File: src/rtl/crc16_tx_pkg.sv
// Shared types and helpers for the CRC16-CCITT frame transmitter.
// Holds the FSM state type, the frame-count width and the byte-wise CRC step.
package crc16_tx_pkg;

   typedef enum logic [1:0] {
      IDLE   = 2'd0,
      DATA   = 2'd1,
      CRC_HI = 2'd2,
      CRC_LO = 2'd3
   } tx_state_e;

   localparam int FRAME_CNT_W = 16;
   localparam logic [15:0] CRC_POLY = 16'h1021;

   // One byte through the x^16+x^12+x^5+1 divider, MSB first.
   function automatic logic [15:0] crc16_byte(input logic [15:0] crc, input logic [7:0] data);
      logic [15:0] c;
      c = crc;
      for (int i = 7; i >= 0; i--) begin
         if (c[15] ^ data[i]) c = {c[14:0], 1'b0} ^ CRC_POLY;
         else                 c = {c[14:0], 1'b0};
      end
      return c;
   endfunction

endpackage

File: src/rtl/crc16_CCITT.sv
// Byte-wide CRC16-CCITT engine: absorbs data_in when crc_en, reseeds on sync_reset.
module crc16_CCITT
   import crc16_tx_pkg::*;
#(
   parameter logic [15:0] INIT_VALUE = 16'hFFFF
) (
   input  logic        clk,
   input  logic        reset_n,
   input  logic        sync_reset,
   input  logic        crc_en,
   input  logic [7:0]  data_in,
   output logic [15:0] crc_out
);

   logic [15:0] crc_q;
   logic [15:0] crc_d;

   always_comb begin
      crc_d = crc_q;
      if (sync_reset)  crc_d = INIT_VALUE;
      else if (crc_en) crc_d = crc16_byte(crc_q, data_in);
   end

   always_ff @(posedge clk or negedge reset_n) begin
      if (!reset_n) crc_q <= INIT_VALUE;
      else          crc_q <= crc_d;
   end

   assign crc_out = crc_q;

endmodule

File: src/rtl/crc16_frame_tx.sv
// Framer: forwards payload bytes through a one-entry output register and appends the CRC16.
// Optional CRC16_TX_ERR_INJECT_EN adds inject_err, flipping bit 0 of the sent CRC low byte.
module crc16_frame_tx
   import crc16_tx_pkg::*;
#(
   parameter logic [15:0] INIT_VALUE = 16'hFFFF
) (
   input  logic                   clk,
   input  logic                   reset_n,
   input  logic                   sync_reset,
   input  logic                   s_valid,
   output logic                   s_ready,
   input  logic [7:0]             s_data,
   input  logic                   s_last,
   output logic                   m_valid,
   input  logic                   m_ready,
   output logic [7:0]             m_data,
   output logic                   m_last,
   output logic                   frame_done,
`ifdef CRC16_TX_ERR_INJECT_EN
   input  logic                   inject_err,
`endif
   output logic [FRAME_CNT_W-1:0] frame_count
);

   tx_state_e              state_q, state_d;
   logic                   m_valid_q, m_valid_d;
   logic [7:0]             m_data_q, m_data_d;
   logic                   m_last_q, m_last_d;
   logic                   inj_q, inj_d;
   logic [FRAME_CNT_W-1:0] frame_count_q;
   logic                   free;
   logic                   crc_en;
   logic                   crc_clr;
   logic                   done;
   logic [15:0]            crc_out;

   assign free    = !m_valid_q || m_ready;
   assign s_ready = ((state_q == IDLE) || (state_q == DATA)) && free;
   assign done    = m_valid_q && m_ready && m_last_q && !sync_reset;

   always_comb begin
      state_d   = state_q;
      m_valid_d = m_valid_q;
      m_data_d  = m_data_q;
      m_last_d  = m_last_q;
      inj_d     = inj_q;
      crc_en    = 1'b0;
      crc_clr   = 1'b0;

      // An accepted beat empties the register unless something reloads it below.
      if (free) begin
         m_valid_d = 1'b0;
         m_last_d  = 1'b0;
      end

      unique case (state_q)
         IDLE, DATA: begin
            if (s_valid && free) begin
               m_data_d  = s_data;
               m_valid_d = 1'b1;
               m_last_d  = 1'b0;
               crc_en    = 1'b1;
               state_d   = s_last ? CRC_HI : DATA;
`ifdef CRC16_TX_ERR_INJECT_EN
               if (s_last) inj_d = inject_err;
`endif
            end
         end
         CRC_HI: begin
            if (free) begin
               m_data_d  = crc_out[15:8];
               m_valid_d = 1'b1;
               m_last_d  = 1'b0;
               state_d   = CRC_LO;
            end
         end
         CRC_LO: begin
            if (free) begin
               m_data_d  = crc_out[7:0] ^ {7'b0, inj_q};
               m_valid_d = 1'b1;
               m_last_d  = 1'b1;
               crc_clr   = 1'b1;
               inj_d     = 1'b0;
               state_d   = IDLE;
            end
         end
         default: state_d = IDLE;
      endcase

      if (sync_reset) begin
         state_d   = IDLE;
         m_valid_d = 1'b0;
         m_last_d  = 1'b0;
         inj_d     = 1'b0;
         crc_en    = 1'b0;
      end
   end

   always_ff @(posedge clk or negedge reset_n) begin
      if (!reset_n) begin
         state_q   <= IDLE;
         m_valid_q <= 1'b0;
         m_data_q  <= 8'h00;
         m_last_q  <= 1'b0;
         inj_q     <= 1'b0;
      end else begin
         state_q   <= state_d;
         m_valid_q <= m_valid_d;
         m_data_q  <= m_data_d;
         m_last_q  <= m_last_d;
         inj_q     <= inj_d;
      end
   end

   always_ff @(posedge clk or negedge reset_n) begin
      if (!reset_n)  frame_count_q <= '0;
      else if (done) frame_count_q <= frame_count_q + FRAME_CNT_W'(1);
   end

   crc16_CCITT #(
      .INIT_VALUE (INIT_VALUE)
   ) u_crc (
      .clk        (clk),
      .reset_n    (reset_n),
      .sync_reset (sync_reset || crc_clr),
      .crc_en     (crc_en),
      .data_in    (s_data),
      .crc_out    (crc_out)
   );

   assign m_valid     = m_valid_q;
   assign m_data      = m_data_q;
   assign m_last      = m_last_q;
   assign frame_done  = done;
   assign frame_count = frame_count_q;

endmodule
File: config.mk
export PLATFORM = asap7
export DESIGN_NAME = crc16_frame_tx
export DESIGN_NICKNAME = d
export VERILOG_FILES = /design/src/rtl/crc16_tx_pkg.sv /design/src/rtl/crc16_CCITT.sv /design/src/rtl/crc16_frame_tx.sv
export SDC_FILE = /design/constraint.sdc
export NUM_CORES = 1
export LEC_CHECK = 0
export ABC_AREA = 1
export ABC_CLOCK_PERIOD_IN_PS = 930
export BUFFER_PORTS_ARGS = -buffer_cell BUFx2_ASAP7_75t_R
export CAP_MARGIN = 20
export CORE_MARGIN = 1
export CORE_UTILIZATION = 63
export CORNER = TC
export CTS_CLUSTER_DIAMETER = 20
export DETAILED_ROUTE_END_ITERATION = 6
export PLACE_DENSITY = 0.84
export SYNTH_ARGS = -nofsm -noshare
export SYNTH_HDL_FRONTEND = slang
export SYNTH_HIERARCHICAL = 1
export SYNTH_MINIMUM_KEEP_SIZE = 0
export SYNTH_SLANG_ARGS = --single-unit
export TNS_END_PERCENT = 1
File: constraint.sdc
# times in ps, capacitances in fF
create_clock -name clk -period 930 [get_ports clk]
set_clock_uncertainty 20 [all_clocks]
set_input_delay 93 -clock clk [delete_from_list [all_inputs] [get_ports clk]]
set_output_delay 93 -clock clk [all_outputs]
set_load 2 [all_outputs]
==> impl_metrics.json, run 1 <==
{
  "postCtsHoldBufs": 0,
  "fin_setup_tns_ps": 0,
  "vias_per_cell": 5.96,
  "syn_inst": 284,
  "layout-drive-gt1-share": 0.350,
  "rsz0062_at_grt": "false",
  "cts_buffer_depth": 2,
  "utilization": 0.756,
  "avgSynthCellArea_um2": 0.143,
  "via_count": 2544,
  "grt_overflow": 0,
  "yosys.area.top_type_share": 0.409,
  "initial_core_util": 0.651,
  "clkPwrFrac": 0.220,
  "numClockSinks": 44,
  "cts_buffers": 5,
  "synth_top_cell_by_area": "DFFASRHQNx1",
  "coreArea_um2": 62.6,
  "clockRootBuffer": "BUFx2",
  "clock_latency_ps": 55,
  "fmax_ghz": 2.59,
  "grt_use_total": 0.0868,
  "maxSlewHeadroom": 0.294,
  "nets": 383,
  "crit_top_cell": "NOR2x1",
  "slowest_stage": "DFFASRHQNx1",
  "layout_min_cycle_time_ps": 386,
  "routedWlPerCell_um": 1.57,
  "seqPwrFrac": 0.448,
  "totalWireLength_um": 670,
  "synth-seq-cells": 44,
  "p_int_mw": 0.0822,
  "hold_violations": 0,
  "outcome": "finished, final reports clean",
  "grt_first_pass_wirelength_um": 1130,
  "p_comb_frac": 0.333,
  "p_leak_nw": 33.6,
  "setup_violations": 0,
  "cp_data_required_time_ps": 948,
  "synth_area_leaders": "DFFASRHQNx1, XOR2x2, NAND2x1",
  "first_pass_iters": 3,
  "p_total_mw": 0.128,
  "h-tree-depth": 2,
  "ys_types": 32,
  "end_kind": "register",
  "cp.arrival_ps": 404,
  "maxCapViolCount": 0,
  "cts_tree": "built",
  "syn_to_final_growth_pct": 16.0,
  "drc_errors": 0,
  "power_density_mw_per_mm2": 2700,
  "switching_share": 0.357,
  "portBuffers": 41,
  "diodes": 0,
  "cts-resized-gates": 0,
  "path_class": "register to register",
  "clk_pin_slew_worst_paths_ps": 39,
  "switchingPower_mw": 0.0457,
  "row_count": 29,
  "dp_hpwl_um": 525,
  "synth_area_um2": 40.8,
  "die_h_um": 10.0,
  "final_cells": 427,
  "min_path_type": "register to register",
  "final_antenna_net_count": 0,
  "cp_max_fo": 12,
  "grt_pass1_vias": 2473,
  "dp_cells": 420,
  "slowest_delay_ps": 101,
  "yosysWarnings": 33,
  "dieWidth_um": 10.0,
  "synth-seq-area-share": 0.409,
  "io_pins": 42,
  "place_congestion": 0.561,
  "ir_worst_vdd_uv": 780,
  "path_cells": "INVx3 > NOR2x1 > AND3x1 > NOR2x1 > AND2x2 > AOI21x1",
  "die-area_um2": 101,
  "cp-start-kind": "register",
  "post-route-period-util": 0.415,
  "postCtsSetupBuffers": 0,
  "grt_max_degree": 45,
  "final_max_slew_viol_count": 0,
  "drt_iter0_drc": 17,
  "worstMarginPinSlew_ps": 226
}
[layer usage]
layer	GRT usage	routed length, um	vias up
M1	-	-	997
M2	0.173	230	1402
M3	0.194	353	115
M4	0.0249	60	30
M5	0.0281	26	0
M6	0	0	0
M7	0	0	-
[logic make-up after synthesis]
family / count (synthesis) / synth area share
AND/OR/NAND/NOR: 77 / 0.202
AO/OA/AOI/OAI: 67 / 0.181
buffers and inverters: 64 / 0.0855
flip-flops: 44 / 0.409
XOR/XNOR: 30 / 0.120
other: 2 / 0.00215
[area by class of cell]
class	count	area (um2)
multi-input combinational	174	20.5
sequential	44	16.7
fill	350	15.3
timing repair buffer	41	2.99
inverter	59	2.86
tie	44	1.92
tap	58	1.69
clock buffer	7	0.642
[metrics by stage]
| stage | area [um2] | setup WS, ps | hold slack, ps |
|---|---|---|---|
| after floorplan | 42.6 | 616 | 36.5 |
| after global placement | 46.6 | 534 | 38.8 |
| after detailed placement | 46.6 | 530 | 39.1 |
| after CTS | 47.3 | 547 | 37.7 |
| after global routing | 47.3 | 534 | 38.8 |
| final | 47.3 | 544 | 37.7 |
[path summary, 6_finish.rpt]
check	startpoint	to	slack, ps	depth (start not counted)
worst max-delay path	state_q[1]	u_crc/crc_out[6]	544	6
worst min-delay path	u_crc/crc_out[3]	u_crc/crc_out[3]	38	1
worst max register to register	state_q[1]	u_crc/crc_out[6]	544	6
worst min register to register	u_crc/crc_out[3]	u_crc/crc_out[3]	38	1
max in group asynchronous	reset_n	u_crc/crc_out[10]	736	1
min in group asynchronous	reset_n	m_data[0]	57	1
[synthesized netlist by cell type, drive strengths merged]
cell        n
INV        59
DFFASRHQN  44
NAND2      26
NOR2       26
XOR2       26
AO21       17
OA21       15
AOI21      13
AND2       12
AO22        8
NAND3       7
OAI21       7
AOI22       6
AND3        5
BUF         5
XNOR2       4
TIEHI       2
NOR3        1
OA211       1
[power groups by stage]
stage                     sequential [mW]  clock [mW]  combinational, mW
after CTS                          0.0573      0.0285             0.0427
after global placement             0.0589           0             0.0422
after global routing               0.0576      0.0301             0.0447
after floorplan                    0.0578           0             0.0354
final                              0.0573      0.0281             0.0425
after detailed placement           0.0589           0             0.0426
[critical path: cells and delay by family (launching register included)]
family	cells	cell delay, ps
AO/OA/AOI/OAI	1	12
buffers and inverters	1	24
flip-flops	1	101
AND/OR/NAND/NOR	4	206
[state kept, by name, summed over array words and instances (netlist names)]
signal	count
state_q	2
m_valid	1
frame_count	16
u_crc/crc_out	16
m_data	8
m_last	1
[cells in the final DEF, fill, tap and decap left out]
cell,netlist,final
AND2x4,1,1
DFFASRHQNx1,44,44
INVx3,3,3
NOR2x2,9,9
XOR2x1,2,2
OAI21x1,7,7
NAND2x1,23,23
OA211x2,1,1
XOR2x2,24,24
AND3x2,1,1
AND3x1,4,4
INVx4,1,1
INVx1,45,45
AO21x1,17,17
BUFx2,1,47
AOI22x1,6,6
NAND3x2,1,1
XNOR2x2,1,1
XNOR2x1,3,3
NAND2x2,3,3
NOR2x1,17,17
NOR3x1,1,1
OA21x2,15,15
AND2x2,11,11
AOI21x1,13,13
NAND3x1,6,6
TIEHIx1,2,44
BUFx10,0,1
INVx2,10,10
AO22x1,8,8
(Power assumes the default switching activity.)
==> run 2, diff against run 1 <==
--- a/config.mk
+++ b/config.mk
@@ -6,15 +6,15 @@
 export NUM_CORES = 1
 export LEC_CHECK = 0
 export ABC_AREA = 1
-export ABC_CLOCK_PERIOD_IN_PS = 930
+export ABC_CLOCK_PERIOD_IN_PS = 320
 export BUFFER_PORTS_ARGS = -buffer_cell BUFx2_ASAP7_75t_R
 export CAP_MARGIN = 20
 export CORE_MARGIN = 1
-export CORE_UTILIZATION = 63
+export CORE_UTILIZATION = 53
 export CORNER = TC
 export CTS_CLUSTER_DIAMETER = 20
 export DETAILED_ROUTE_END_ITERATION = 6
-export PLACE_DENSITY = 0.84
+export PLACE_DENSITY = 0.76
 export SYNTH_ARGS = -nofsm -noshare
 export SYNTH_HDL_FRONTEND = slang
 export SYNTH_HIERARCHICAL = 1
==> constraint.sdc (replaced) <==
# times in ps, capacitances in fF
create_clock -name clk -period 320 [get_ports clk]
set_clock_uncertainty 20 [all_clocks]
set_input_delay 32 -clock clk [delete_from_list [all_inputs] [get_ports clk]]
set_output_delay 32 -clock clk [all_outputs]
set_load 2 [all_outputs]
==> run 2 against run 1 <==
  * Final cell count increased by 6.8%
  * Flip-flop and latch count is the same
  * Die area up 15%
  * Count of clock-buffer cells in the layout is 2 lower
  * Fmax grew 31%
  * First-iteration DRC count increased to 3.0 times the previous value
  * Via count increased by 4.6%
  * Wire length grew 5.8%
  * Combinational power grew to 3.1 times the previous value
  * Hold slack worse by 32 ps
  * Sequential share of layout area shrank 1.4 points
  * Global-route usage fell by 0.66 points
  * Largest power group unchanged
==> impl_metrics.json, run 2 (synthesized netlist as in run 1, its figures left out) <==
{
  "outcome": "finished, final reports clean",
  "diodes": 0,
  "busiest_layer": "M3",
  "utilization": 0.655,
  "nets": 406,
  "row_count": 32,
  "grt_overflow": 0,
  "cp-start-kind": "register",
  "final_cell_mix": "BUFx2, INVx1, DFFASRHQNx1, TIEHIx1, XOR2x2",
  "portBuffers": 41,
  "crit_top_cell": "NOR2x1",
  "final_common_cell": "BUFx2",
  "maxCapViolCount": 0,
  "worst-path-buf-inv": 1,
  "dp_cells": 434,
  "maxSlewHeadroom": 0.660,
  "fin_setup_tns_ps": 0,
  "crit_family": "simple AND/OR/NAND/NOR gates",
  "syn_to_final_growth_pct": 20.7,
  "routedWlPerCell_um": 1.55,
  "place_congestion": 0.523,
  "grt_use_m2": 0.171,
  "numClockSinks": 44,
  "grt_util_m4": 0.0240,
  "slowest_delay_ps": 74,
  "dp_hpwl_um": 559,
  "drt_iter0_drc": 51,
  "grt_pass1_vias": 2519,
  "design_area_um2": 49.2,
  "setup_violations": 0,
  "power_density_mw_per_mm2": 7500,
  "h-tree-depth": 2,
  "dieWidth_um": 10.8,
  "first_pass_iters": 4,
  "cp_max_fo": 7,
  "worstMarginPinSlew_ps": 109,
  "final_antenna_net_count": 0,
  "final_cells": 456,
  "path_cells": "NOR2x2 > NOR2x1 > AND3x1 > NOR2x1 > BUFx6f > AND2x2 > AOI21x1",
  "cts_tree": "built",
  "layout_min_cycle_time_ps": 294,
  "grt_max_degree": 22,
  "post-place-ws_ps": 29.9,
  "initial_core_util": 0.543,
  "fmax_ghz": 3.41,
  "cp_data_required_time_ps": 339,
  "post_dp_cell_area_um2": 47.6,
  "coreArea_um2": 75.1,
  "grt_use_total": 0.0802,
  "rsz0062_at_grt": "false",
  "cts_buffer_depth": 2,
  "drc_errors": 0,
  "clk_pin_slew_worst_paths_ps": 42,
  "setup_slack_ps": 26.3,
  "postCtsSetupBuffers": 0,
  "grt_util_m3": 0.171,
  "cts_buffers": 5,
  "totalWireLength_um": 709,
  "via_count": 2661,
  "io_pins": 42,
  "die-area_um2": 116,
  "vias_per_cell": 5.84,
  "die_h_um": 10.8,
  "post-route-period-util": 0.918,
  "end_kind": "register",
  "fillCellCount": 425,
  "ir_worst_vdd_uv": 2380,
  "path_class": "register to register",
  "final_max_slew_viol_count": 0,
  "clockRootBuffer": "BUFx2",
  "p_leak_nw": 35.6,
  "hold_violations": 0,
  "slowest_stage": "DFFASRHQNx1",
  "cp.arrival_ps": 313,
  "layout-drive-gt1-share": 0.388,
  "min_path_type": "input port to async pin",
  "grt_first_pass_wirelength_um": 1170,
  "clock_latency_ps": 56
}
run 2: changes by cell type in the layout (fill, tap and decap cells not counted):
cell,delta
BUFx10,-1
INVx3,+2
BUFx6f,+1
BUFx3,+7
BUFx2,+14
run 2: final timing paths:
kind / endpoint / slack, ps / cells after the start / start
min reg2reg: u_crc/crc_out[3] / 37 / 1 / u_crc/crc_out[3]
max: u_crc/crc_out[6] / 26 / 7 / m_valid
max reg2reg: u_crc/crc_out[6] / 26 / 7 / m_valid
max in group asynchronous: frame_count[6] / 192 / 4 / reset_n
min: u_crc/crc_out[1] / 6 / 3 / reset_n
min in group clk: u_crc/crc_out[7] / 7 / 5 / s_data[7]
run 2: where the power goes:
group          internal [mW]  switching, mW  total, mW
Sequential             0.151         0.0136      0.165
Combinational         0.0608         0.0715      0.132
Clock                 0.0187         0.0528     0.0715
run 2: per-layer routing:
| layer | wire [um] | vias to the layer above |
|---|---|---|
| M6 | 0 | 0 |
| M3 | 368 | 142 |
| M1 | - | 1042 |
| M4 | 59 | 29 |
| M5 | 30 | 0 |
| M2 | 251 | 1448 |
| M7 | 0 | - |
run 2: per-stage QoR:
stage | power [mW] | hold WS, ps
after floorplan | 0.271 | -14.7
after global placement | 0.297 | 36.5
after detailed placement | 0.299 | 36.7
after CTS | 0.370 | 5.42
after global routing | 0.381 | 5.20
final | 0.369 | 5.67
run 2: worst register-to-register path, stage by stage, from the launching register on:
cell and delay [ps]:
DFFASRHQNx1 74, NOR2x2 26, NOR2x1 17, AND3x1 40
NOR2x1 35, BUFx6f 33, AND2x2 23, AOI21x1 12
run 2: cell type report:
class | count | area [um2] | share of cell area
clock inverter | 2 | 0.146 | 0.00296
clock buffer | 5 | 0.365 | 0.00741
tap | 64 | 1.87 | 0.0379
multi-input combinational | 174 | 20.5 | 0.417
inverter | 59 | 2.86 | 0.0581
sequential | 44 | 16.7 | 0.339
timing repair buffer | 64 | 4.84 | 0.0984
tie | 44 | 1.92 | 0.0391
run 2: repair_timing:
item | in CTS | in global routing
gates resized for setup | 0 | 0
endpoints found under the hold margin | 37 | 0
hold buffers | 15 | 0
==> run 3, diff against run 2 <==
--- a/config.mk
+++ b/config.mk
@@ -14,6 +14,7 @@
 export CORNER = TC
 export CTS_CLUSTER_DIAMETER = 20
 export DETAILED_ROUTE_END_ITERATION = 6
+export GPL_TIMING_DRIVEN = 0
 export PLACE_DENSITY = 0.76
 export SYNTH_ARGS = -nofsm -noshare
 export SYNTH_HDL_FRONTEND = slang
==> run 3 against run 2 <==
  * Fmax is 4.8% lower
  * Wire length is 5.8% lower
  * Register-to-register slack worse by 15 ps
  * Critical endpoint is now u_crc/crc_out[5]
  * Via count is 2.1% lower
  * Power is 9.4% higher
  * Final area is 1.3% higher
  * Global-route usage is 0.21 points lower
  * First-iteration DRC count is 49% higher
==> impl_metrics.json, run 3 (synthesized netlist as in run 1, its figures left out) <==
{
  "outcome": "finished, final reports clean",
  "place_congestion": 0.513,
  "clockRootBuffer": "BUFx2",
  "numClockSinks": 44,
  "grt_pass1_vias": 2593,
  "fmax_ghz": 3.24,
  "final_common_cell": "BUFx2",
  "final_cell_mix": "BUFx2, INVx1, DFFASRHQNx1, TIEHIx1, XOR2x2",
  "seqPwrFrac": 0.408,
  "grt_overflow": 0,
  "power_density_mw_per_mm2": 8090,
  "clkPwrFrac": 0.258,
  "cp_max_fo": 10,
  "final_cells": 455,
  "clock_latency_ps": 56,
  "fin_setup_tns_ps": 0,
  "end_kind": "register",
  "fillCellCount": 427,
  "coreArea_um2": 75.1,
  "portBuffers": 41,
  "diodes": 0,
  "r2r-start": "state_q[1]",
  "initial_core_util": 0.543,
  "cp.arrival_ps": 326,
  "post_dp_cell_area_um2": 47.4,
  "layout_min_cycle_time_ps": 308,
  "worstMarginPinSlew_ps": 218,
  "h-tree-depth": 2,
  "via_count": 2605,
  "nets": 404,
  "p_int_mw": 0.267,
  "dr_wl_m3_um": 351,
  "cts_tree": "built",
  "dp_hpwl_um": 528,
  "multi_input_area_um2": 20.6,
  "maxCapViolCount": 0,
  "ir_worst_vdd_uv": 2410,
  "first_pass_iters": 3,
  "row_count": 32,
  "path_class": "register to register",
  "dp_cells": 431,
  "utilization": 0.663,
  "switchingPower_mw": 0.137,
  "register_area_um2": 16.7,
  "min_path_type": "input port to async pin",
  "vias_per_cell": 5.73,
  "cp-start-kind": "register",
  "die_h_um": 10.8,
  "dieWidth_um": 10.8,
  "drc_errors": 0,
  "totalWireLength_um": 668,
  "grt_max_degree": 45,
  "switching_share": 0.339,
  "grt_first_pass_wirelength_um": 1140,
  "syn_to_final_growth_pct": 22.2,
  "p_comb_frac": 0.334,
  "clk_pin_slew_worst_paths_ps": 40,
  "cp_data_required_time_ps": 338,
  "setup_slack_ps": 11.6,
  "drt_iter0_drc": 76,
  "design_area_um2": 49.8,
  "die-area_um2": 116,
  "grt_use_total": 0.0781,
  "final_antenna_net_count": 0,
  "post-route-period-util": 0.964,
  "layout-drive-gt1-share": 0.389,
  "cts_buffers": 5,
  "p_leak_nw": 36.8,
  "ff2ff_setup_slack_ps": 12,
  "routedWlPerCell_um": 1.47,
  "post-place-ws_ps": -23.8,
  "crit_start": "state_q[1]",
  "m2_length_um": 236,
  "hold_violations": 0,
  "io_pins": 42,
  "final_max_slew_viol_count": 0,
  "cts_buffer_depth": 2,
  "setup_violations": 0,
  "dr_wl_m4_um": 53,
  "maxSlewHeadroom": 0.320
}
run 3: stage by stage:
stage | power [mW] | hold WS, ps
global route | 0.417 | 5.27
detailed placement | 0.299 | 38.2
floorplan | 0.271 | -14.7
global placement | 0.297 | 38.4
finish | 0.403 | 6.09
CTS | 0.404 | 6.73
run 3: final timing paths:
kind | end | cells past startpoint
worst max-delay path | u_crc/crc_out[5] | 10
worst min-delay path | frame_count[11] | 2
worst max register to register | u_crc/crc_out[5] | 10
worst min register to register | u_crc/crc_out[1] | 1
max in group asynchronous | u_crc/crc_out[8] | 2
min in group clk | u_crc/crc_out[4] | 4
run 3: worst max-delay path, cell delays in order (launching register included):
cell and delay (ps):
DFFASRHQNx1 72, BUFx6f 29, INVx3 15, NOR2x1 15, AND3x1 19, BUFx4f 27
INVx3 15, NOR2x2 26, INVx3 22, AOI21x1 13, AOI21x1 14
run 3: layer usage:
metal / share of wire / track usage / vias up
M3: 0.53 / 0.168 / 111
M7: 0 / 0 / -
M2: 0.35 / 0.163 / 1426
M4: 0.079 / 0.0194 / 28
M1: - / - / 1040
M5: 0.042 / 0.0306 / 0
M6: 0 / 0 / 0
run 3: area by class of cell:
cell class,count,share of cell area
Sequential cell,44,0.335
Tap cell,64,0.0375
Buffer,5,0.0152
Multi-Input combinational cell,174,0.413
Tie cell,44,0.0386
Inverter,59,0.0577
Clock buffer,8,0.0190
Timing Repair Buffer,57,0.0843
run 3: power groups by stage:
stage	clock network [mW]	registers [mW]	logic, mW
2_1_floorplan	0	0.168	0.103
3_5_place_dp	0	0.170	0.129
4_1_cts	0.106	0.164	0.134
3_3_place_gp	0	0.169	0.128
6_report	0.104	0.164	0.135
5_1_grt	0.110	0.166	0.141
run 3: repair_timing:
item | CTS | global route
hold endpoints to repair | 38 | 0
setup buffers | 3 | 0
hold buffers | 13 | 0
gates cloned | 0 | 0
endpoints found under the setup margin | 11 | 4
gates resized for setup | 2 | 4
pin swaps | 0 | 0
